This run uses the ASAP7 PDK with modified .lib files. The gates' delay, capacitance and power values were changed, so the results differ from those of the original ASAP7. The other PDK files (.lef, .gds, wire RC) are unchanged.

File: config.mk
export PLATFORM = asap7
export DESIGN_NAME = pipeline_stall_controller
export DESIGN_NICKNAME = d
export VERILOG_FILES = /design/src/rtl/pipeline_stall_controller.sv
export SDC_FILE = /design/constraint.sdc
export NUM_CORES = 1
export LEC_CHECK = 0
export ABC_AREA = 1
export BC_NLDM_LIB_FILES = /design/modified/asap7sc7p5t_AO_RVT_FF_nldm_211120.lib /design/modified/asap7sc7p5t_INVBUF_RVT_FF_nldm_220122.lib /design/modified/asap7sc7p5t_OA_RVT_FF_nldm_211120.lib /design/modified/asap7sc7p5t_SIMPLE_RVT_FF_nldm_211120.lib /design/modified/asap7sc7p5t_SEQ_RVT_FF_nldm_220123.lib
export CAP_MARGIN = 20
export CORE_MARGIN = 1.2
export CORE_UTILIZATION = 40
export CORNER = BC
export CTS_CLUSTER_DIAMETER = 25
export DETAILED_ROUTE_END_ITERATION = 8
export DONT_BUFFER_PORTS = 1
export GPL_ROUTABILITY_DRIVEN = 0
export PLACE_DENSITY = 0.6
export SKIP_CTS_REPAIR_TIMING = 1
export SLEW_MARGIN = 20
export SYNTH_ARGS = -nofsm -noshare
export SYNTH_HDL_FRONTEND = slang
export SYNTH_SLANG_ARGS = --single-unit
File: constraint.sdc
# times in ps, capacitances in fF
create_clock -name clk -period 460 [get_ports clk]
set_clock_uncertainty 5 [all_clocks]
set_input_delay 46 -clock clk [delete_from_list [all_inputs] [get_ports clk]]
set_output_delay 46 -clock clk [all_outputs]
set_load 0.5 [all_outputs]
File: src/rtl/pipeline_stall_controller.sv
// Front-end controller for the 5-stage MIPS core: PC, IF/ID register, stall/flush/mem-wait sequencing.
// Optional macro PERF_CNT_EN builds the saturating stall/flush/mem-wait performance counters.
module pipeline_stall_controller #(
   parameter logic [31:0] RESET_PC  = 32'h0000_0000,
   parameter int          MAX_STALL = 15,
   parameter int          CNT_W     = 16
) (
   input  logic             clk,
   input  logic             rst,
   input  logic             PCWrite,
   input  logic             IFIDWrite,
   input  logic             setZero,
   input  logic             branchTaken,
   input  logic [31:0]      branchTarget,
   input  logic             memBusy,
   input  logic [31:0]      instIn,
   output logic [31:0]      pc,
   output logic [31:0]      ifidInst,
   output logic [31:0]      ifidPcPlus4,
   output logic             ifidValid,
   output logic             bubble,
   output logic             freeze,
   output logic [1:0]       stateOut,
   output logic             stallTimeout,
   output logic [CNT_W-1:0] stallCycles,
   output logic [CNT_W-1:0] flushCount,
   output logic [CNT_W-1:0] memWaitCycles
);

   typedef enum logic [1:0] {
      ST_RUN     = 2'd0,
      ST_LDSTALL = 2'd1,
      ST_MEMWAIT = 2'd2,
      ST_FLUSH   = 2'd3
   } state_e;

   localparam int              RL_W   = (MAX_STALL < 2) ? 1 : $clog2(MAX_STALL + 1);
   localparam logic [RL_W-1:0] RL_MAX = RL_W'(MAX_STALL);

   logic [31:0]     pc_q, pc_d;
   logic [31:0]     ifid_inst_q, ifid_inst_d;
   logic [31:0]     ifid_pc_plus4_q, ifid_pc_plus4_d;
   logic            ifid_valid_q, ifid_valid_d;
   state_e          state_q, state_d;
   logic [RL_W-1:0] run_len_q, run_len_d;
   logic            timeout_q, timeout_d;
   logic [31:0]     pc_plus4;

   // NOTE: every variable gets a default at the top of the block, so no path can infer a latch.
   always_comb begin
      pc_plus4        = pc_q + 32'd4;
      pc_d            = pc_q;
      ifid_inst_d     = ifid_inst_q;
      ifid_pc_plus4_d = ifid_pc_plus4_q;
      ifid_valid_d    = ifid_valid_q;
      state_d         = state_q;
      run_len_d       = '0;
      timeout_d       = timeout_q;

      if (memBusy) begin
         // Whole front end holds; a pending redirect is re-presented by EX once memory is ready.
         state_d = ST_MEMWAIT;
      end else if (branchTaken) begin
         pc_d            = branchTarget;
         ifid_inst_d     = '0;
         ifid_pc_plus4_d = '0;
         ifid_valid_d    = 1'b0;
         state_d         = ST_FLUSH;
      end else if (!PCWrite || !IFIDWrite) begin
         if (PCWrite) begin
            pc_d = pc_plus4;
         end
         if (IFIDWrite) begin
            ifid_inst_d     = instIn;
            ifid_pc_plus4_d = pc_plus4;
            ifid_valid_d    = 1'b1;
         end
         state_d   = ST_LDSTALL;
         run_len_d = (run_len_q == RL_MAX) ? RL_MAX : run_len_q + RL_W'(1);
         if (run_len_d == RL_MAX) begin
            timeout_d = 1'b1;
         end
      end else begin
         pc_d            = pc_plus4;
         ifid_inst_d     = instIn;
         ifid_pc_plus4_d = pc_plus4;
         ifid_valid_d    = 1'b1;
         state_d         = ST_RUN;
      end
   end

   // NOTE: state registers use non-blocking assignments so every flop samples pre-edge values.
   always_ff @(posedge clk or negedge rst) begin
      if (!rst) begin
         pc_q            <= RESET_PC;
         ifid_inst_q     <= '0;
         ifid_pc_plus4_q <= '0;
         ifid_valid_q    <= 1'b0;
         state_q         <= ST_RUN;
         run_len_q       <= '0;
         timeout_q       <= 1'b0;
      end else begin
         pc_q            <= pc_d;
         ifid_inst_q     <= ifid_inst_d;
         ifid_pc_plus4_q <= ifid_pc_plus4_d;
         ifid_valid_q    <= ifid_valid_d;
         state_q         <= state_d;
         run_len_q       <= run_len_d;
         timeout_q       <= timeout_d;
      end
   end

`ifdef PERF_CNT_EN
   localparam logic [CNT_W-1:0] CNT_MAX = '1;

   logic [CNT_W-1:0] stall_cnt_q, stall_cnt_d;
   logic [CNT_W-1:0] flush_cnt_q, flush_cnt_d;
   logic [CNT_W-1:0] memwait_cnt_q, memwait_cnt_d;

   // Each counter advances on edges entering its state and sticks at all-ones.
   always_comb begin
      stall_cnt_d   = stall_cnt_q;
      flush_cnt_d   = flush_cnt_q;
      memwait_cnt_d = memwait_cnt_q;
      if (state_d == ST_LDSTALL && stall_cnt_q != CNT_MAX) begin
         stall_cnt_d = stall_cnt_q + CNT_W'(1);
      end
      if (state_d == ST_FLUSH && flush_cnt_q != CNT_MAX) begin
         flush_cnt_d = flush_cnt_q + CNT_W'(1);
      end
      if (state_d == ST_MEMWAIT && memwait_cnt_q != CNT_MAX) begin
         memwait_cnt_d = memwait_cnt_q + CNT_W'(1);
      end
   end

   always_ff @(posedge clk or negedge rst) begin
      if (!rst) begin
         stall_cnt_q   <= '0;
         flush_cnt_q   <= '0;
         memwait_cnt_q <= '0;
      end else begin
         stall_cnt_q   <= stall_cnt_d;
         flush_cnt_q   <= flush_cnt_d;
         memwait_cnt_q <= memwait_cnt_d;
      end
   end

   assign stallCycles   = stall_cnt_q;
   assign flushCount    = flush_cnt_q;
   assign memWaitCycles = memwait_cnt_q;
`else
   assign stallCycles   = '0;
   assign flushCount    = '0;
   assign memWaitCycles = '0;
`endif

   assign pc           = pc_q;
   assign ifidInst     = ifid_inst_q;
   assign ifidPcPlus4  = ifid_pc_plus4_q;
   assign ifidValid    = ifid_valid_q;
   assign stateOut     = state_q;
   assign stallTimeout = timeout_q;
   assign bubble       = ~memBusy & (setZero | branchTaken);
   assign freeze       = memBusy;

endmodule

File: asap7_excerpts/config.mk
# From asap7/config.mk (excerpt)
# The design's config.mk overrides what is set with ?=.
export DONT_USE_CELLS          = *x1p*_ASAP7* *xp*_ASAP7*
export DONT_USE_CELLS          += SDF* ICG*
export IO_PLACER_H             ?= M4
export IO_PLACER_V             ?= M5
export MIN_ROUTING_LAYER       ?= M2
export MIN_CLK_ROUTING_LAYER   ?= M4
export MAX_ROUTING_LAYER       ?= M7
File: asap7_excerpts/tech.lef
# From asap7/lef/asap7_tech_1x_201209.lef (excerpt)
LAYER M1
  TYPE ROUTING ;
  DIRECTION VERTICAL ;
  PITCH 0.036 ;
  WIDTH 0.018 ;
END M1
LAYER M2
  TYPE ROUTING ;
  DIRECTION HORIZONTAL ;
  WIDTH 0.018 ;
  PITCH 0.045 0.036 ;
END M2
LAYER M3
  TYPE ROUTING ;
  DIRECTION VERTICAL ;
  PITCH 0.036 ;
  WIDTH 0.018 ;
END M3
LAYER M4
  TYPE ROUTING ;
  DIRECTION HORIZONTAL ;
  PITCH 0.048 ;
  WIDTH 0.024 ;
END M4
LAYER M5
  TYPE ROUTING ;
  DIRECTION VERTICAL ;
  PITCH 0.048 ;
  WIDTH 0.024 ;
END M5
LAYER M6
  TYPE ROUTING ;
  DIRECTION HORIZONTAL ;
  PITCH 0.064 ;
  WIDTH 0.032 ;
END M6
LAYER M7
  TYPE ROUTING ;
  DIRECTION VERTICAL ;
  PITCH 0.064 ;
  WIDTH 0.032 ;
  TYPE ROUTING ;
  DIRECTION VERTICAL ;
END M7
# From asap7/lef/asap7sc7p5t_28_R_1x_220121a.lef (excerpt)
SITE asap7sc7p5t
  CLASS CORE ;
  SIZE 0.054 BY 0.270 ;
END asap7sc7p5t
File: asap7_excerpts/setRC.tcl
# From asap7/setRC.tcl (excerpt)
# Resistance in kohm and capacitance in fF, per um of wire. Final timing uses extracted values instead.
set_layer_rc -layer M2 -resistance 4.62311E-02 -capacitance 1.84542E-01
set_layer_rc -layer M3 -resistance 3.63251E-02 -capacitance 1.53955E-01
set_layer_rc -layer M4 -resistance 2.03083E-02 -capacitance 1.89434E-01
set_layer_rc -layer M5 -resistance 1.93005E-02 -capacitance 1.71593E-01
set_layer_rc -layer M6 -resistance 1.18619E-02 -capacitance 1.76146E-01
set_layer_rc -layer M7 -resistance 1.25311E-02 -capacitance 1.47030E-01
set_wire_rc -signal -resistance 3.23151E-02 -capacitance 1.73323E-01
set_wire_rc -clock -resistance 5.13971E-02 -capacitance 1.44549E-01
File: asap7_excerpts/modified/cells.lib
/* modified .lib (not the original values) */
/* An excerpt, not the whole library; the values are the modified ones that the flow read. It holds,
   for a selection of cell families, the type with the most instances after synthesis of the first
   run. Some cells of the worst setup path after layout of the first run are included. Some of that
   path's arcs have their delay table, with only the index points near the path's slews and loads.
   Where several tables fit an arc's edges, the slowest sets its delay; tables that set no delay on
   this path are left out. The other tables are samples, cut to their first index points. All files
   have the units and conditions of the first. Everything else is left out. */
/* /design/modified/asap7sc7p5t_AO_RVT_FF_nldm_211120.lib (modified) */
library (asap7sc7p5t_AO_RVT_FF_nldm_211120) {
  delay_model : table_lookup;
  capacitive_load_unit (1,ff);
  leakage_power_unit : "1pW";
  time_unit : "1ps";
  voltage_unit : "1V";
  nom_voltage : 0.77;
  lu_table_template (delay_template_7x7_x1) {
    variable_1 : input_net_transition;
    variable_2 : total_output_net_capacitance;
  }
  cell (AO22x1_ASAP7_75t_R) {
    area : 0.13122;
    leakage_power () {
      value : 79.0654;
    }
    pin (Y) {
      direction : output;
      function : "(A1 * A2) + (B1 * B2)";
      max_capacitance : 46.08;
    }
    pin (A1) {
      direction : input;
      capacitance : 0.448331;
    }
    pin (A2) {
      direction : input;
      capacitance : 0.48718;
    }
    pin (B1) {
      direction : input;
      capacitance : 0.474645;
    }
    pin (B2) {
      direction : input;
      capacitance : 0.503419;
    }
  }
  cell (AO22x2_ASAP7_75t_R) {
    area : 0.1458;
    pin (Y) {
      direction : output;
      function : "(A1 * A2) + (B1 * B2)";
      max_capacitance : 92.16;
      timing () {
        related_pin : "B1";
        timing_sense : positive_unate;
        timing_type : combinational;
        when : "(!A1 * A2 * B2)";
        cell_fall (delay_template_7x7_x1) {
          index_1 ("40, 80, 160");
          index_2 ("1.44, 2.88");
          values ( \
            "49.5016, 53.8948", \
            "62.69, 67.3071", \
            "81.601, 86.6737" \
          );
        }
      }
    }
    pin (A1) {
      direction : input;
      capacitance : 0.61852;
    }
    pin (A2) {
      direction : input;
      capacitance : 0.672238;
    }
    pin (B1) {
      direction : input;
      capacitance : 0.658131;
    }
    pin (B2) {
      direction : input;
      capacitance : 0.700667;
    }
  }
}
/* /design/modified/asap7sc7p5t_INVBUF_RVT_FF_nldm_220122.lib (modified) */
library (asap7sc7p5t_INVBUF_RVT_FF_nldm_211120) {
  lu_table_template (delay_template_7x7_x1) {
    variable_1 : input_net_transition;
    variable_2 : total_output_net_capacitance;
  }
  power_lut_template (power_template_7x7_x1) {
    variable_1 : input_transition_time;
    variable_2 : total_output_net_capacitance;
  }
  cell (BUFx2_ASAP7_75t_R) {
    area : 0.0729;
    leakage_power () {
      value : 89.588;
    }
    pin (Y) {
      direction : output;
      function : "A";
      max_capacitance : 92.16;
      timing () {
        related_pin : "A";
        timing_sense : positive_unate;
        timing_type : combinational;
        cell_rise (delay_template_7x7_x1) {
          index_1 ("5, 10, 20");
          index_2 ("23.04, 46.08, 92.16");
          values ( \
            "67.1963, 115.52, 212.033", \
            "69.6337, 117.952, 214.478", \
            "73.9547, 122.267, 218.8" \
          );
        }
        cell_fall (delay_template_7x7_x1) {
          index_1 ("5, 10, 20");
          index_2 ("1.44, 2.88, 5.76");
          values ( \
            "21.2982, 24.8127, 30.8794", \
            "23.9025, 27.4197, 33.4398", \
            "28.8722, 32.4032, 38.4276" \
          );
        }
      }
    }
    pin (A) {
      direction : input;
      capacitance : 0.565501;
    }
  }
  cell (INVx1_ASAP7_75t_R) {
    area : 0.04374;
    leakage_power () {
      value : 37.5086;
    }
    pin (Y) {
      direction : output;
      function : "!A";
      max_capacitance : 46.08;
      internal_power () {
        related_pin : "A";
        rise_power (power_template_7x7_x1) {
          index_1 ("5, 10");
          index_2 ("0.72, 1.44");
          values ( \
            "0.231049, 0.237959", \
            "0.22246, 0.226619" \
          );
        }
      }
    }
    pin (A) {
      direction : input;
      capacitance : 0.540136;
    }
  }
  cell (INVx5_ASAP7_75t_R) {
    area : 0.10206;
    pin (Y) {
      direction : output;
      function : "!A";
      max_capacitance : 184.32;
      timing () {
        related_pin : "A";
        timing_sense : negative_unate;
        timing_type : combinational;
        cell_fall (delay_template_7x7_x1) {
          index_1 ("160, 320");
          index_2 ("11.52, 23.04, 46.08, 92.16");
          values ( \
            "48.4369, 73.3999, 111.286, 167.744", \
            "59.5631, 92.9574, 143.78, 219.026" \
          );
        }
      }
    }
    pin (A) {
      direction : input;
      capacitance : 2.55045;
    }
  }
}
/* /design/modified/asap7sc7p5t_OA_RVT_FF_nldm_211120.lib (modified) */
library (asap7sc7p5t_OA_RVT_FF_nldm_211120) {
  lu_table_template (delay_template_7x7_x1) {
    variable_1 : input_net_transition;
    variable_2 : total_output_net_capacitance;
  }
  cell (OAI21x1_ASAP7_75t_R) {
    area : 0.11664;
    leakage_power () {
      value : 90.6589;
    }
    pin (Y) {
      direction : output;
      function : "(!A1 * !A2) + (!B)";
      max_capacitance : 46.08;
      timing () {
        related_pin : "A1";
        timing_sense : negative_unate;
        timing_type : combinational;
        cell_rise (delay_template_7x7_x1) {
          index_1 ("5, 10");
          index_2 ("0.72, 1.44");
          values ( \
            "8.9202, 11.1618", \
            "10.6815, 12.888" \
          );
        }
      }
    }
    pin (A1) {
      direction : input;
      capacitance : 0.892231;
    }
    pin (A2) {
      direction : input;
      capacitance : 0.776822;
    }
    pin (B) {
      direction : input;
      capacitance : 0.992801;
    }
  }
}
/* /design/modified/asap7sc7p5t_SIMPLE_RVT_FF_nldm_211120.lib (modified) */
library (asap7sc7p5t_SIMPLE_RVT_FF_nldm_250407) {
  lu_table_template (delay_template_7x7) {
    variable_1 : input_net_transition;
    variable_2 : total_output_net_capacitance;
  }
  power_lut_template (power_template_7x7) {
    variable_1 : input_transition_time;
    variable_2 : total_output_net_capacitance;
  }
  cell (AND3x1_ASAP7_75t_R) {
    area : 0.08748;
    cell_leakage_power : 47.7169;
    leakage_power () {
      value : 47.7169;
    }
    pin (Y) {
      direction : output;
      function : "(A * B * C)";
      max_capacitance : 46.08;
      timing () {
        related_pin : "A";
        timing_sense : positive_unate;
        timing_type : combinational;
        cell_rise (delay_template_7x7) {
          index_1 ("5, 10, 20");
          index_2 ("0.72, 1.44");
          values ( \
            "19.4016, 22.5549", \
            "20.9484, 24.0841", \
            "24.0144, 27.1666" \
          );
        }
      }
    }
    pin (A) {
      direction : input;
      capacitance : 0.503058;
    }
    pin (B) {
      direction : input;
      capacitance : 0.471584;
    }
    pin (C) {
      direction : input;
      capacitance : 0.496971;
    }
  }
  cell (NAND2x1_ASAP7_75t_R) {
    area : 0.08748;
    cell_leakage_power : 61.3392;
    leakage_power () {
      value : 61.3392;
    }
    pin (Y) {
      direction : output;
      function : "(!A) + (!B)";
      max_capacitance : 46.08;
      timing () {
        related_pin : "A";
        timing_sense : negative_unate;
        timing_type : combinational;
        cell_rise (delay_template_7x7) {
          index_1 ("5, 10, 20");
          index_2 ("0.72, 1.44");
          values ( \
            "11.7875, 14.8309", \
            "14.2788, 17.3405", \
            "18.6873, 22.3302" \
          );
        }
      }
      internal_power () {
        related_pin : "B";
        rise_power (power_template_7x7) {
          index_1 ("5, 10");
          index_2 ("0.72, 1.44");
          values ( \
            "0.290071, 0.317141", \
            "0.264562, 0.288048" \
          );
        }
      }
    }
    pin (A) {
      direction : input;
      capacitance : 0.809235;
    }
    pin (B) {
      direction : input;
      capacitance : 0.810412;
    }
  }
  cell (NOR2x1_ASAP7_75t_R) {
    area : 0.08748;
    cell_leakage_power : 39.4507;
    leakage_power () {
      value : 39.4507;
    }
    pin (Y) {
      direction : output;
      function : "(!A * !B)";
      max_capacitance : 46.08;
      timing () {
        related_pin : "A";
        timing_sense : negative_unate;
        timing_type : combinational;
        cell_rise (delay_template_7x7) {
          index_1 ("5, 10");
          index_2 ("0.72, 1.44");
          values ( \
            "10.0221, 12.8124", \
            "11.8222, 14.7016" \
          );
        }
      }
    }
    pin (A) {
      direction : input;
      capacitance : 0.936918;
    }
    pin (B) {
      direction : input;
      capacitance : 0.949603;
    }
  }
  cell (OR4x1_ASAP7_75t_R) {
    area : 0.10206;
    cell_leakage_power : 51.9005;
    leakage_power () {
      value : 51.9005;
    }
    pin (Y) {
      direction : output;
      function : "(A) + (B) + (C) + (D)";
      max_capacitance : 46.08;
      timing () {
        related_pin : "A";
        timing_sense : positive_unate;
        timing_type : combinational;
        cell_rise (delay_template_7x7) {
          index_1 ("5, 10, 20");
          index_2 ("0.72, 1.44");
          values ( \
            "17.4195, 21.0162", \
            "19.9085, 23.5095", \
            "23.3394, 27.0122" \
          );
        }
      }
    }
    pin (A) {
      direction : input;
      capacitance : 0.676638;
    }
    pin (B) {
      direction : input;
      capacitance : 0.632054;
    }
    pin (C) {
      direction : input;
      capacitance : 0.630704;
    }
    pin (D) {
      direction : input;
      capacitance : 0.649356;
    }
  }
  cell (TIEHIx1_ASAP7_75t_R) {
    area : 0.04374;
    cell_leakage_power : 1.02052;
    leakage_power () {
      value : 1.02052;
    }
    pin (H) {
      direction : output;
      function : "1";
    }
  }
  cell (XOR2x2_ASAP7_75t_R) {
    area : 0.16038;
    cell_leakage_power : 217.654;
    leakage_power () {
      value : 217.654;
    }
    pin (Y) {
      direction : output;
      function : "(A * !B) + (!A * B)";
      max_capacitance : 92.16;
      timing () {
        related_pin : "A";
        timing_sense : non_unate;
        timing_type : combinational;
        cell_rise (delay_template_7x7) {
          index_1 ("5, 10");
          index_2 ("1.44, 2.88");
          values ( \
            "24.6444, 27.4026", \
            "26.2099, 28.9724" \
          );
        }
      }
    }
    pin (A) {
      direction : input;
      capacitance : 0.995826;
    }
    pin (B) {
      direction : input;
      capacitance : 1.08174;
    }
  }
}
/* /design/modified/asap7sc7p5t_SEQ_RVT_FF_nldm_220123.lib (modified) */
library (asap7sc7p5t_SEQ_RVT_FF_nldm_220123) {
  lu_table_template (delay_template_7x7) {
    variable_1 : input_net_transition;
    variable_2 : total_output_net_capacitance;
  }
  power_lut_template (passive_power_template_7x1) {
    variable_1 : input_transition_time;
  }
  cell (DFFASRHQNx1_ASAP7_75t_R) {
    area : 0.37908;
    leakage_power () {
      value : 192.578;
    }
    pin (QN) {
      direction : output;
      function : "IQN";
      max_capacitance : 46.08;
      timing () {
        related_pin : "CLK";
        timing_sense : non_unate;
        timing_type : rising_edge;
        cell_rise (delay_template_7x7) {
          index_1 ("5, 10, 20");
          index_2 ("0.72, 1.44, 2.88");
          values ( \
            "57.6325, 63.1422, 72.2364", \
            "59.996, 65.5216, 74.6201", \
            "64.2202, 69.7464, 78.8441" \
          );
        }
      }
    }
    pin (CLK) {
      direction : input;
      capacitance : 0.477994;
      internal_power () {
        when : "(!D * !RESETN * !SETN * !QN)";
        rise_power (passive_power_template_7x1) {
          index_1 ("5, 10");
          values ( \
            "0.36795, 0.362626" \
          );
        }
      }
    }
    pin (D) {
      direction : input;
      capacitance : 0.592258;
    }
    pin (RESETN) {
      direction : input;
      capacitance : 0.762764;
    }
    pin (SETN) {
      direction : input;
      capacitance : 1.10624;
    }
    ff (IQN,IQNN) {
      clear : "!SETN";
      clocked_on : "CLK";
      next_state : "!D";
      preset : "!RESETN";
    }
  }
}
# results with the modified .lib
## Word level (Yosys, flattened, before mapping)

Index checks and enable logic that the tools add are counted.
Widths: inputs -> output; s select.

| word-level totals | value |
|---|---|
| bits in registers | 104 |
| word-level logic and storage cells | 42 |

| cells by class | value |
|---|---|
| $add $sub $neg | 2 |
| equality and inequality tests | 4 |
| multiplexer cells | 19 |
| bitwise logic cells | 4 |
| reduce and logical (&&, ||, !) cells | 6 |

Operators by type and width:

| kind | number |
|---|---|
| $mux 32 | 9 |
| $add 32x3->32 const B | 1 |
| $mux 4 | 4 |
| $eq 4x4->1 const B | 2 |
| $ne 3x3->1 const B | 2 |
| $add 4x1->4 const B | 1 |
| $mux 1 | 4 |
| $mux 2 | 2 |
| $reduce_and 2->1 | 2 |
| $reduce_and 4->1 | 1 |
| $logic_not 1->1 | 2 |
| $not 1->1 | 2 |
| $and 1x1->1 | 1 |
| $logic_or 1x1->1 | 1 |
| $or 1x1->1 | 1 |

## Depth between registers and ports, before layout

Gate-level depths: netlist of the first run.

| logic depth | value |
|---|---|
| depth after elaboration | 5 |
| depth in mapped cells | 8 |
| depth with buffers taken out | 8 |

## Worst setup path after synthesis of the first run

No wires, ideal clock.

| timing path | value |
|---|---|
| kind | reg-to-reg |
| from | register pc_q[2], in the netlist pc[2] |
| to | register pc_q[28], in the netlist pc[28] |
| data arrival time | 261.6 ps |
| data required time | 429.9 ps |
| slack | 168.4 ps |
| stages on the path, launching flop included | 9 |
| path buffers | 0 |
| cell sequence | DFFASRHQNx1 > NOR2x2 > NAND2x1 > NOR2x1 > NAND2x1 > OAI21x1 > INVx1 > NAND2x1 > AOI21x1 |

| between the ends | value |
|---|---|
| longest elaborated chain between the ends | 4 |

RTL lines:

| element | RTL line | RTL |
|---|---|---|
| from (decl) | 40 | `logic [31:0] pc_q, pc_d;` |
| from (signal assigned) | 103 | `pc_q <= pc_d;` |
| $add 32x3->32 * | 51 | `pc_plus4 = pc_q + 32'd4;` |
| $mux 32 | 70 | `if (PCWrite) begin` |
| $mux 32 * | 69 | `end else if (!PCWrite \|\| !IFIDWrite) begin` |
| $mux 32 * | 63 | `end else if (branchTaken) begin` |

Every way passes the cells marked *; elsewhere a longest branch is shown, timed or not. The select of a mux whose other input is x is not followed.
A chain may end at the register's enable or synchronous reset.

## Final worst setup path of the first run

| timing path | value |
|---|---|
| from | input branchTaken |
| to | register ifid_inst_q[29], in the netlist ifidInst[29] |

| between the ends | value |
|---|---|
| longest elaborated chain between the ends | 2 |
| elaborated cells on any way between the ends | 3 |
| those cells by class | 1 x eq/ne; 1 x mux; 1 x reduce/logical |

RTL lines:

| element | RTL line | RTL |
|---|---|---|
| from (decl) | 13 | `input logic branchTaken,` |
| $ne 3x3->1 (no source line) | n/a |  |
| $reduce_and 2->1 (no source line) | n/a |  |
| to (signal assigned) | 104 | `ifid_inst_q <= ifid_inst_d;` |
| to (decl) | 41 | `logic [31:0] ifid_inst_q, ifid_inst_d;` |

Several ways; a longest one is shown, not always the timed one.

## Cells and area after synthesis of the first run, for the excerpt's cell types

Instances and area:

| cell | number | area (um2) |
|---|---|---|
| INVx1 | 135 | 5.905 |
| DFFASRHQNx1 | 104 | 39.424 |
| NAND2x1 | 99 | 8.661 |
| BUFx2 | 62 | 4.520 |
| OAI21x1 | 47 | 5.482 |
| NOR2x1 | 41 | 3.587 |
| AO22x1 | 25 | 3.280 |
| AND3x1 | 19 | 1.662 |
| AO22x2 | 10 | 1.458 |
| XOR2x2 | 2 | 0.321 |
| INVx5 | 1 | 0.102 |
| OR4x1 | 1 | 0.102 |
| TIEHIx1 | 1 | 0.044 |
| other types (19) | 143 | 15.863 |
| all cells | 690 | 90.411 |

## Cell delays on the worst setup path of the routed design of the first run

With extracted wires. A load is pins plus wire; the timer also models wire resistance, so a delay can differ from the table's value at that load.

| start of the path | value |
|---|---|
| kind | input-to-reg |
| input arrival | 46.0 ps |

Arc by arc:

| cell | pins | transitions | wire delay to the input (ps) | slew at the input (ps) | load (fF) | arc delay (ps) | arrival at the output (ps) |
|---|---|---|---|---|---|---|---|
| BUFx2 | A -> Y | rise -> rise | 0.2 | 0.6 | 43.42 | 102.1 | 148.3 |
| INVx5 | A -> Y | rise -> fall | 6.2 | 226.4 | 31.75 | 95.3 | 249.8 |
| AO21x2 | A1 -> Y | fall -> fall | 1.6 | 146.7 | 21.95 | 116.7 | 368.1 |
| BUFx6f | A -> Y | fall -> fall | 8.3 | 112.2 | 30.97 | 65.9 | 442.3 |
| AO22x2 | B1 -> Y | fall -> fall | 2.0 | 57.0 | 0.89 | 53.4 | 497.7 |
| BUFx2 | A -> Y | fall -> fall | 0.1 | 17.3 | 0.81 | 26.0 | 523.8 |

| at the end point | value |
|---|---|
| data arrival time | 523.8 ps |
| data required time | 537.3 ps |
| slack | 13.5 ps |

# results with the modified .lib
==> run summary, run 1 <==
Timing
* **number of max-slew violations in the final report** 0
* **fin worst setup slack** 13.5 ps
* **number of hold violations in the final report** 4
* **setup repair after global routing missed its margin** no
* **count of endpoints failing setup in the final report** 0
* **post-layout min period** 447 ps
* **Max Clock Freq** 2240 MHz
* **post-route clock period utilization** 97.1%
* **worst slew slack as a fraction of its limit** 28.1%
* **Post-Route Setup TNS** 0 ps
* **hold slack final** -2.04 ps
* **slew at the pin closest to its max-slew limit** 230 ps

CTS
* **clock slew at the register clock pins of the worst setup and hold paths** 40 ps
* **clock tree from TritonCTS** built
* **Num CTS Buffers** 9
* **insertion delay of the later-clocked pin in the worst-skew pair** 86 ps
* **Clock Root Buffer** BUFx4_ASAP7_75t_R
* **deepest level of the CTS H-tree** 3
* **clock net sink count** 104
* **worst-case clock buffer depth** 2

Detailed routing
* **number of DRC violations after detailed routing** 0
* **antenna viol nets, final** 0
* **Final Routed Wirelength** 2120 um
* **DR pass1 iterations** 3
* **count of routing violations after the opening detailed-route iteration** 55
* **via count** 6,613
* **detail-routed net length per standard cell** 1.98 um
* **routed via count divided by cell count** 6.16

Logic synthesis
* **average footprint of a synthesized cell** 0.131 sq um
* **fraction of synthesis flops using an asynchronous set or reset pin** 100%
* **number of flip-flops and latches in the synthesized netlist** 104
* **Syn Std Cell Area** 90.4 sq um
* **dominant cells by area after synthesis** DFFASRHQNx1_ASAP7_75t_R (44%), NAND2x1_ASAP7_75t_R (9.6%), INVx1_ASAP7_75t_R (6.5%)
* **Commonest cells post-synth** INVx1_ASAP7_75t_R (135), DFFASRHQNx1_ASAP7_75t_R (104), NAND2x1_ASAP7_75t_R (99)
* **most used standard cell by instance count after synthesis** INVx1_ASAP7_75t_R
* **synth warn** 1
* **gate count after technology mapping** 690
* **cell type with the largest total area after synthesis** DFFASRHQNx1_ASAP7_75t_R
* **proportion of netlist area held by the largest area contributor** 43.6%
* **number of distinct library cell variants in the gate-level netlist after synthesis** 32
* **share of synthesized area occupied by flip-flops and latches** 43.6%
* **most used flip-flop cell after synthesis** DFFASRHQNx1_ASAP7_75t_R

Setup path
* **Data required, critical path** 537 ps
* **critical-path maximum fanout** 35
* **startpoint types** input port
* **CP Capture Type** flip-flop
* **Critical Setup Path Class** in -> reg
* **data arrival at the endpoint of the critical path** 524 ps

Power
* **Cell Pwr Density** 8030 nW/um^2
* **maximum vdd ir drop** 2.18 mV
* **leakage power** 47.9 nW

Floorplanning
* **Cell Rows** 55
* **horizontal extent of the die** 17.4 um
* **effective utilization at floorplan** 40.7%
* **total I/O pin count** 221
* **floorplan die height** 17.4 um
* **standard cell core area** 222 sq um
* **Die ar.** 304 sq um

Cells and area
* **count of placed standard cells in the final layout, fillers left out** 1,074
* **share of the core filled with cells** 49.9%
* **Syn-to-layout area delta** 22.5%
* **fillcell total** 1,226
* **Antenna diodes** 0
* **fraction of layout cells with a size suffix above 1** 29.4%
* **post-route design area** 111 sq um
* **Final nets** 1,030

Outcome
* **outcome** finished with violations
* **violated checks** hold timing

Placement
* **Setup Slack @ Placement** 129 ps
* **total of buffers placed on input and output ports** 0
* **HPWL after DPL** 1530 um
* **placed cell count** 878
* **Area after DPL** 94.1 sq um

Global route
* **gr usage total** 7.83%
* **via count of the first global-routing pass** 5,228
* **overflow left after global routing** 0
* **first-pass GRT wire length** 2950 um
* **maximum number of pins on one net before global-route repair** 105

Worst hold path
* **min-delay worst type** in -> reg

Run
* **Maximum Capacitance Violations** 0

==> layer usage <==
| metal | track usage, % | wire, um |
|---|---|---|
| M2 | 18.0 | 781 |
| M3 | 12.8 | 955 |
| M4 | 3.71 | 246 |
| M5 | 4.69 | 140 |
| M6 | 0 | 0 |
| M7 | 0 | 0 |
==> cell type report <==
class	count	area (sq um)	area share, %
sequential	104	39.4	35.6
multi-input combinational	360	37.7	34.0
timing repair buffer	184	13.8	12.5
inverter	148	6.71	6.06
tie	152	6.65	6.00
tap	110	3.21	2.90
clock inverter	7	2.36	2.13
clock buffer	9	0.919	0.829
==> worst paths after layout <==
kind | from | endpoint | slack [ps] | cells after the start
worst min-delay path | branchTarget[25] | pc[25] | -2 | 4
min in group asynchronous | rst | pc[18] | 9 | 4
worst max-delay path | branchTaken | ifidInst[29] | 13 | 6
max in group asynchronous | rst | ifidInst[28] | 333 | 5
worst min register to register | stallTimeout | stallTimeout | 51 | 1
worst max register to register | pc[2] | pc[28] | 118 | 8
==> layout by cell type, fill, tap and decap left out, types with 25 or more instances in the layout <==
cell type,instances
BUFx2_ASAP7_75t_R,178
INVx1_ASAP7_75t_R,135
DFFASRHQNx1_ASAP7_75t_R,104
TIEHIx1_ASAP7_75t_R,104
NAND2x1_ASAP7_75t_R,99
TIELOx1_ASAP7_75t_R,48
OAI21x1_ASAP7_75t_R,47
NOR2x1_ASAP7_75t_R,41
OA21x2_ASAP7_75t_R,25
AO22x1_ASAP7_75t_R,25
AOI21x1_ASAP7_75t_R,25
==> critical path: stages <==
cell and delay (ps):
BUFx2_ASAP7_75t_R 102, INVx5_ASAP7_75t_R 95, AO21x2_ASAP7_75t_R 117, BUFx6f_ASAP7_75t_R 66, AO22x2_ASAP7_75t_R 53, BUFx2_ASAP7_75t_R 26
==> registers in the layout, summed over array words and instances (netlist names) <==
name and flops:
stateOut 2, ifidValid 1, stallTimeout 1, ifidPcPlus4 32
ifidInst 32, run_len_q 4, pc 32
==> per-stage QoR <==
stage,power [mW],hold slack [ps]
after floorplan,0.610,14.6
final,0.889,-2.04
after detailed placement,0.622,20.1
after global placement,0.621,19.8
after global routing,0.927,-5.55
after CTS,0.842,-82.1
==> cells by family (layout without fill, tap and decap cells) <==
logic type	count (synthesis)	in the layout	share of synthesized area, %
XOR/XNOR	2	2	0.355
flip-flops	104	104	43.6
AND/OR/NAND/NOR	192	192	20.0
other	2	152	0.0968
buffers and inverters	224	348	14.6
AO/OA/AOI/OAI	166	166	21.3
==> power breakdown <==
part	internal (mW)	switching [mW]
Combinational	0.152	0.131
Clock	0.0860	0.137
Sequential	0.345	0.0370
Note: power is estimated with default switching activity, not from simulation.
==> run 2: changes to the inputs <==
--- a/config.mk
+++ b/config.mk
@@ -17,6 +17,7 @@
 export GPL_ROUTABILITY_DRIVEN = 0
 export PLACE_DENSITY = 0.6
 export SKIP_CTS_REPAIR_TIMING = 1
+export SKIP_LAST_GASP = 1
 export SLEW_MARGIN = 20
 export SYNTH_ARGS = -nofsm -noshare
 export SYNTH_HDL_FRONTEND = slang
==> constraint.sdc (replaced) <==
# times in ps, capacitances in fF
create_clock -name clk -period 516 [get_ports clk]
set_clock_uncertainty 5 [all_clocks]
set_input_delay 51.6 -clock clk [delete_from_list [all_inputs] [get_ports clk]]
set_output_delay 51.6 -clock clk [all_outputs]
set_load 0.5 [all_outputs]
# results with the modified .lib
==> run summary, run 2 (synthesis gave the netlist of run 1 again) <==
Timing
* **worst slew slack as a fraction of its limit** 36.4%, was 28.1%
* **post-route clock period utilization** 88.9%
* **hold slack final** 5.34 ps, was -2.04 ps
* **number of max-slew violations in the final report** 0, unchanged
* **count of endpoints failing setup in the final report** 0, unchanged
* **slew at the pin closest to its max-slew limit** 203 ps, was 230 ps
* **post-layout min period** 459 ps
* **setup repair after global routing missed its margin** no, unchanged
* **Max Clock Freq** 2180 MHz
* **number of hold violations in the final report** 0, was 4
* **Post-Route Setup TNS** 0 ps, unchanged

Detailed routing
* **antenna viol nets, final** 0, unchanged
* **number of DRC violations after detailed routing** 0, unchanged
* **DR WL M4** 210 um, was 246 um
* **detail-routed net length per standard cell** 1.99 um, was 1.98 um
* **routed via count divided by cell count** 6.11, was 6.16
* **DR pass1 iterations** 3, unchanged
* **sum of routed wire segments on M2** 803 um, was 781 um
* **via count** 6,559, was 6,613
* **routed length on M3** 982 um, was 955 um
* **top routing layer used** M5, unchanged
* **count of routing violations after the opening detailed-route iteration** 92, was 55
* **Final Routed Wirelength** 2140 um, was 2120 um

Power
* **leakage power** 47.9 nW, about the same
* **cell-internal power** 0.534 mW, was 0.583 mW
* **Switching Power** 0.268 mW, was 0.306 mW
* **share of total power in the clock network** 25.8%, was 25.1%
* **maximum vdd ir drop** 1.99 mV, was 2.18 mV
* **relative contribution of sequential cells to total power** 42.5%, was 43.0%
* **sw frac** 33.4%, was 34.4%
* **Cell Pwr Density** 7270 nW/um^2, was 8030 nW/um^2
* **part of the power in combinational logic** 31.7%, was 31.9%

Setup path
* **CP Capture Type** flip-flop, unchanged
* **Worst path most repeated cell** BUFx2_ASAP7_75t_R, unchanged
* **cell family contributing the most delay on the critical path** buffers and inverters, unchanged
* **cell with the largest stage delay on the worst path** AO21x2_ASAP7_75t_R, unchanged
* **critical-path maximum fanout** 35, unchanged
* **Bufs and invs on worst path** 5, was 4
* **startpoint types** input port, unchanged
* **Data required, critical path** 576 ps, was 537 ps
* **data arrival at the endpoint of the critical path** 519 ps, was 524 ps
* **number of cells on the worst reg-to-reg path** 9, was 8
* **delay of the slowest critical-path stage** 124 ps, was 117 ps
* **number of cells on the critical path** 8, was 6
* **cells along the critical path** BUFx2 -> INVx5 -> AO21x2 -> BUFx3 -> NAND2x2 -> INVx2 -> AOI21x1 -> BUFx2, was BUFx2 -> INVx5 -> AO21x2 -> BUFx6f -> AO22x2 -> BUFx2
* **Critical Setup Path Class** in -> reg, unchanged

CTS
* **clock net sink count** 104, unchanged
* **Clock Root Buffer** BUFx4_ASAP7_75t_R, unchanged
* **deepest level of the CTS H-tree** 3, unchanged
* **insertion delay of the later-clocked pin in the worst-skew pair** 86 ps, about the same
* **worst-case clock buffer depth** 2, unchanged
* **clock tree from TritonCTS** built, unchanged
* **Num CTS Buffers** 9, unchanged
* **clock slew at the register clock pins of the worst setup and hold paths** 39 ps, was 40 ps

Outcome
* **outcome** completed, was finished with violations

Cells and area
* **Final nets** 1,030, unchanged
* **Syn-to-layout area delta** 22.0%, was 22.5%
* **leading cell types in the layout, fill and taps excluded** BUFx2_ASAP7_75t_R (179), INVx1_ASAP7_75t_R (135), DFFASRHQNx1_ASAP7_75t_R (104), TIEHIx1_ASAP7_75t_R (104), NAND2x1_ASAP7_75t_R (99), was BUFx2_ASAP7_75t_R (178), INVx1_ASAP7_75t_R (135), DFFASRHQNx1_ASAP7_75t_R (104), TIEHIx1_ASAP7_75t_R (104), NAND2x1_ASAP7_75t_R (99)
* **fraction of layout cells with a size suffix above 1** 29.4%, unchanged
* **area of the multi-input gates** 37.7 sq um, unchanged
* **commonest non-fill, non-tap cell in the layout** BUFx2_ASAP7_75t_R, unchanged
* **area used by sequential logic in the layout** 39.4 sq um, unchanged
* **post-route design area** 110 sq um, was 111 sq um
* **Antenna diodes** 0, unchanged
* **share of the core filled with cells** 49.7%, was 49.9%
* **fillcell total** 1,217, was 1,226

Worst hold path
* **hold depth** 4, unchanged
* **min-delay worst type** in -> reg, unchanged

Global route
* **first-pass GRT wire length** 2940 um, was 2950 um
* **gr usage total** 7.80%, was 7.83%
* **overflow left after global routing** 0, unchanged
* **via count of the first global-routing pass** 5,385, was 5,228
* **maximum number of pins on one net before global-route repair** 105, unchanged

Placement
* **Area after DPL** 94.1 sq um, about the same
* **HPWL after DPL** 1520 um, was 1530 um
* **total of buffers placed on input and output ports** 0, unchanged

Floorplanning
* **Cell Rows** 55, unchanged
* **standard cell core area** 222 sq um, unchanged
* **Die ar.** 304 sq um, unchanged
* **total I/O pin count** 221, unchanged
* **horizontal extent of the die** 17.4 um, unchanged
* **floorplan die height** 17.4 um, unchanged
* **effective utilization at floorplan** 40.7%, unchanged

Run
* **Maximum Capacitance Violations** 0, unchanged

==> run 2: changes by cell type in the layout (fill, tap and decap cells not counted), sizes merged <==
| cell | previous run | this run |
|---|---|---|
| BUF | 193 | 194 |
| CKINVDC | 7 | 5 |
| INV | 148 | 149 |
==> run 2: per-stage QoR <==
stage	total power, mW	instances	setup slack, ps
2_1_floorplan	0.543	840	224
3_3_place_gp	0.553	878	139
3_5_place_dp	0.554	878	137
4_1_cts	0.760	894	175
5_1_grt	0.836	1074	40.7
6_report	0.802	1074	57.0
==> run 2: path summary, 6_finish.rpt <==
check | slack [ps] | from | endpoint
setup / recovery | 57 | branchTaken | pc[21]
hold / removal | 5 | branchTarget[24] | pc[24]
setup reg to reg | 146 | pc[5] | pc[18]
hold reg to reg | 51 | stallTimeout | stallTimeout
max in group asynchronous | 349 | rst | pc[20]
min in group asynchronous | 17 | rst | pc[8]
==> run 2: per-layer routing <==
metal	GRT usage [%]	vias up
M7	0	-
M6	0	0
M5	4.33	0
M4	3.94	156
M3	13.4	404
M2	17.3	3527
M1	-	2472
==> run 2: power groups by stage <==
| stage | clock [mW] | combinational, mW | sequential (mW) |
|---|---|---|---|
| final | 0.207 | 0.254 | 0.341 |
| after global routing | 0.221 | 0.271 | 0.344 |
| after CTS | 0.213 | 0.207 | 0.341 |
| after detailed placement | 0 | 0.206 | 0.348 |
| after global placement | 0 | 0.205 | 0.348 |
| after floorplan | 0 | 0.200 | 0.343 |
==> run 2: area by class of cell <==
class | instances | area share [%]
multi-input cells | 360 | 34.1
tie cells | 152 | 6.03
flip-flops and latches | 104 | 35.7
well taps | 110 | 2.91
clock buffers | 10 | 1.12
clock inverters | 6 | 1.64
inverters | 148 | 6.08
repair buffers | 184 | 12.4
==> run 2: worst reg2reg max path, stage by stage (launching register included) <==
cell,delay [ps]
DFFASRHQNx1_ASAP7_75t_R,96
NOR2x1_ASAP7_75t_R,41
NAND2x2_ASAP7_75t_R,32
NOR2x2_ASAP7_75t_R,28
NAND2x2_ASAP7_75t_R,38
XOR2x2_ASAP7_75t_R,33
OAI21x1_ASAP7_75t_R,11
BUFx2_ASAP7_75t_R,30
OA21x2_ASAP7_75t_R,18
BUFx2_ASAP7_75t_R,21
==> run 3: changes to the inputs <==
--- a/config.mk
+++ b/config.mk
@@ -5,9 +5,9 @@
 export SDC_FILE = /design/constraint.sdc
 export NUM_CORES = 1
 export LEC_CHECK = 0
-export ABC_AREA = 1
 export BC_NLDM_LIB_FILES = /design/modified/asap7sc7p5t_AO_RVT_FF_nldm_211120.lib /design/modified/asap7sc7p5t_INVBUF_RVT_FF_nldm_220122.lib /design/modified/asap7sc7p5t_OA_RVT_FF_nldm_211120.lib /design/modified/asap7sc7p5t_SIMPLE_RVT_FF_nldm_211120.lib /design/modified/asap7sc7p5t_SEQ_RVT_FF_nldm_220123.lib
 export CAP_MARGIN = 20
+export CORE_ASPECT_RATIO = 1.25
 export CORE_MARGIN = 1.2
 export CORE_UTILIZATION = 40
 export CORNER = BC
==> constraint.sdc (replaced) <==
# times in ps, capacitances in fF
create_clock -name clk -period 516 [get_ports clk]
set_clock_uncertainty 5 [all_clocks]
set_input_delay 25.8 -clock clk [delete_from_list [all_inputs] [get_ports clk]]
set_output_delay 25.8 -clock clk [all_outputs]
set_load 0.5 [all_outputs]
# results with the modified .lib
==> run summary, run 3 <==
Outcome
* **violated checks** hold timing
* **outcome** finished with violations, was completed

Global route
* **gr usage total** 8.45%, was 7.80%
* **maximum number of pins on one net before global-route repair** 105, unchanged
* **via count of the first global-routing pass** 5,208, was 5,385
* **first-pass GRT wire length** 2950 um, was 2940 um
* **overflow left after global routing** 0, unchanged

Floorplanning
* **Die ar.** 281 sq um, was 304 sq um
* **floorplan die height** 18.4 um, was 17.4 um
* **effective utilization at floorplan** 41.3%, was 40.7%
* **horizontal extent of the die** 15.2 um, was 17.4 um
* **standard cell core area** 200 sq um, was 222 sq um
* **total I/O pin count** 221, unchanged
* **Cell Rows** 58, was 55

Logic synthesis
* **dominant cells by area after synthesis** DFFASRHQNx1_ASAP7_75t_R (48%), BUFx2_ASAP7_75t_R (7.6%), AO22x1_ASAP7_75t_R (6.7%), was DFFASRHQNx1_ASAP7_75t_R (44%), NAND2x1_ASAP7_75t_R (9.6%), INVx1_ASAP7_75t_R (6.5%)
* **fraction of synthesis flops using an asynchronous set or reset pin** 100%, unchanged
* **proportion of netlist area held by the largest area contributor** 47.8%, was 43.6%
* **Syn Std Cell Area** 82.4 sq um, was 90.4 sq um
* **gate count after technology mapping** 602, was 690
* **number of flip-flops and latches in the synthesized netlist** 104, unchanged
* **share of synthesized area occupied by flip-flops and latches** 47.8%, was 43.6%
* **cell type with the largest total area after synthesis** DFFASRHQNx1_ASAP7_75t_R, unchanged
* **average footprint of a synthesized cell** 0.137 sq um, was 0.131 sq um
* **synth warn** 1, unchanged
* **most used flip-flop cell after synthesis** DFFASRHQNx1_ASAP7_75t_R, unchanged
* **Commonest cells post-synth** INVx1_ASAP7_75t_R (109), DFFASRHQNx1_ASAP7_75t_R (104), BUFx2_ASAP7_75t_R (86), was INVx1_ASAP7_75t_R (135), DFFASRHQNx1_ASAP7_75t_R (104), NAND2x1_ASAP7_75t_R (99)
* **most used standard cell by instance count after synthesis** INVx1_ASAP7_75t_R, unchanged
* **number of distinct library cell variants in the gate-level netlist after synthesis** 34, was 32

Cells and area
* **fillcell total** 1,066, was 1,217
* **leading cell types in the layout, fill and taps excluded** BUFx2_ASAP7_75t_R (160), INVx1_ASAP7_75t_R (109), DFFASRHQNx1_ASAP7_75t_R (104), TIEHIx1_ASAP7_75t_R (104), TIELOx1_ASAP7_75t_R (48), was BUFx2_ASAP7_75t_R (179), INVx1_ASAP7_75t_R (135), DFFASRHQNx1_ASAP7_75t_R (104), TIEHIx1_ASAP7_75t_R (104), NAND2x1_ASAP7_75t_R (99)
* **Antenna diodes** 0, unchanged
* **Syn-to-layout area delta** 21.6%, was 22.0%
* **fraction of layout cells with a size suffix above 1** 28.7%, was 29.4%
* **commonest non-fill, non-tap cell in the layout** BUFx2_ASAP7_75t_R, unchanged
* **Final nets** 913, was 1,030

CTS
* **Clock Root Buffer** BUFx4_ASAP7_75t_R, unchanged
* **insertion delay of the later-clocked pin in the worst-skew pair** 82 ps, was 86 ps
* **clock net sink count** 104, unchanged
* **worst-case clock buffer depth** 2, unchanged
* **clock slew at the register clock pins of the worst setup and hold paths** 35 ps, was 39 ps
* **deepest level of the CTS H-tree** 3, unchanged
* **clock tree from TritonCTS** built, unchanged
* **Num CTS Buffers** 9, unchanged

Setup path
* **data arrival at the endpoint of the critical path** 533 ps, was 519 ps
* **CP Capture Type** flip-flop, unchanged
* **Worst path most repeated cell** OR5x2_ASAP7_75t_R, was BUFx2_ASAP7_75t_R
* **Bufs and invs on worst path** 0, was 5
* **delay of the slowest critical-path stage** 115 ps, was 124 ps
* **reg-to-reg slack, setup** 41 ps, was 146 ps
* **cell family contributing the most delay on the critical path** simple AND/OR/NAND/NOR gates, was buffers and inverters
* **cells along the critical path** OR5x2 -> OR5x2 -> OR4x1 -> NAND3x1 -> AND3x2, was BUFx2 -> INVx5 -> AO21x2 -> BUFx3 -> NAND2x2 -> INVx2 -> AOI21x1 -> BUFx2
* **startpoint types** flip-flop, was input port
* **critical-path maximum fanout** 16, was 35
* **Critical Setup Path Class** reg -> reg, was in -> reg
* **Data required, critical path** 574 ps, was 576 ps
* **cell with the largest stage delay on the worst path** OR5x2_ASAP7_75t_R, was AO21x2_ASAP7_75t_R

Detailed routing
* **sum of routed wire segments on M2** 716 um, was 803 um
* **DR pass1 iterations** 4, was 3
* **antenna viol nets, final** 0, unchanged
* **number of DRC violations after detailed routing** 0, unchanged
* **routed length on M3** 1080 um, was 982 um
* **top routing layer used** M5, unchanged
* **detail-routed net length per standard cell** 2.26 um, was 1.99 um
* **count of routing violations after the opening detailed-route iteration** 163, was 92
* **Final Routed Wirelength** 2170 um, was 2140 um
* **DR WL M4** 261 um, was 210 um
* **routed via count divided by cell count** 6.69, was 6.11
* **via count** 6,441, was 6,559

Placement
* **HPWL after DPL** 1520 um, about the same
* **total of buffers placed on input and output ports** 0, unchanged

Power
* **maximum vdd ir drop** 1.85 mV, was 1.99 mV
* **sw frac** 31.2%, was 33.4%
* **total power** 0.701 mW, was 0.802 mW
* **Cell Pwr Density** 7000 nW/um^2, was 7270 nW/um^2
* **share of total power in the clock network** 25.6%, was 25.8%
* **Switching Power** 0.219 mW, was 0.268 mW
* **part of the power in combinational logic** 28.6%, was 31.7%
* **cell-internal power** 0.482 mW, was 0.534 mW
* **leakage power** 42.0 nW, was 47.9 nW
* **relative contribution of sequential cells to total power** 45.8%, was 42.5%

Timing
* **count of endpoints failing setup in the final report** 0, unchanged
* **number of hold violations in the final report** 34, was 0
* **slew at the pin closest to its max-slew limit** 202 ps, was 203 ps
* **post-layout min period** 475 ps, was 459 ps
* **number of max-slew violations in the final report** 0, unchanged
* **worst slew slack as a fraction of its limit** 37.0%, was 36.4%
* **setup repair after global routing missed its margin** no, unchanged
* **hold slack final** -25.2 ps, was 5.34 ps
* **Max Clock Freq** 2100 MHz, was 2180 MHz
* **Post-Route Setup TNS** 0 ps, unchanged
* **post-route clock period utilization** 92.1%, was 88.9%

Worst hold path
* **min-delay worst type** in -> reg, unchanged

Run
* **Maximum Capacitance Violations** 0, unchanged

[run 3: area by class of cell]
class	count	area, sq um	share of cell area [%]
repair buffers	167	12.5	12.5
multi-input cells	299	31.6	31.6
flip-flops and latches	104	39.4	39.4
inverters	109	4.78	4.77
clock buffers	11	1.41	1.41
clock inverters	5	0.394	0.393
tie cells	152	6.65	6.64
well taps	116	3.38	3.38
[run 3: per-stage QoR]
stage | worst slack, ps | cells | hold slack [ps] | util, % | cell area [sq um]
after floorplan | 105 | 752 | -5.57 | - | 89.0
after global placement | 55.8 | 785 | -0.393 | 43.3 | 86.4
after detailed placement | 50.6 | 785 | -0.107 | 43.3 | 86.4
after CTS | 40.6 | 801 | -102 | 44.2 | 88.2
after global routing | 31.9 | 963 | -32.0 | 50.2 | 100
final | 40.6 | 963 | -25.2 | 50.2 | 100
[run 3: metal layers]
layer | vias to the layer above | track usage [%]
M6 | 0 | 0
M5 | 0 | 3.90
M4 | 126 | 3.99
M2 | 3479 | 17.3
M1 | 2316 | -
M7 | - | 0
M3 | 520 | 16.6
[run 3: worst min-delay path: cells and delay by family]
family | cells | cell delay, ps
compound gates | 1 | 23
buf+inv | 2 | 38
[run 3: power groups by stage]
stage	logic [mW]	registers, mW	clock network, mW
3_3_place_gp	0.154	0.327	0
6_report	0.201	0.321	0.179
2_1_floorplan	0.157	0.318	0
3_5_place_dp	0.155	0.328	0
5_1_grt	0.212	0.323	0.191
4_1_cts	0.156	0.320	0.183
[run 3: final timing paths]
check,from,to,cells past startpoint
max,pc[3],pc[31],5
min,instIn[6],ifidInst[6],3
max reg2reg,pc[3],pc[31],5
min reg2reg,ifidPcPlus4[4],ifidPcPlus4[4],1
max in group asynchronous,rst,pc[6],4
min in group asynchronous,rst,ifidInst[7],4
[run 3: logic make-up after synthesis]
family / synth area share (%)
flip-flops: 47.8
other: 0.106
AND/OR/NAND/NOR: 15.9
XOR/XNOR: 0.973
buffers and inverters: 13.7
AO/OA/AOI/OAI: 21.5
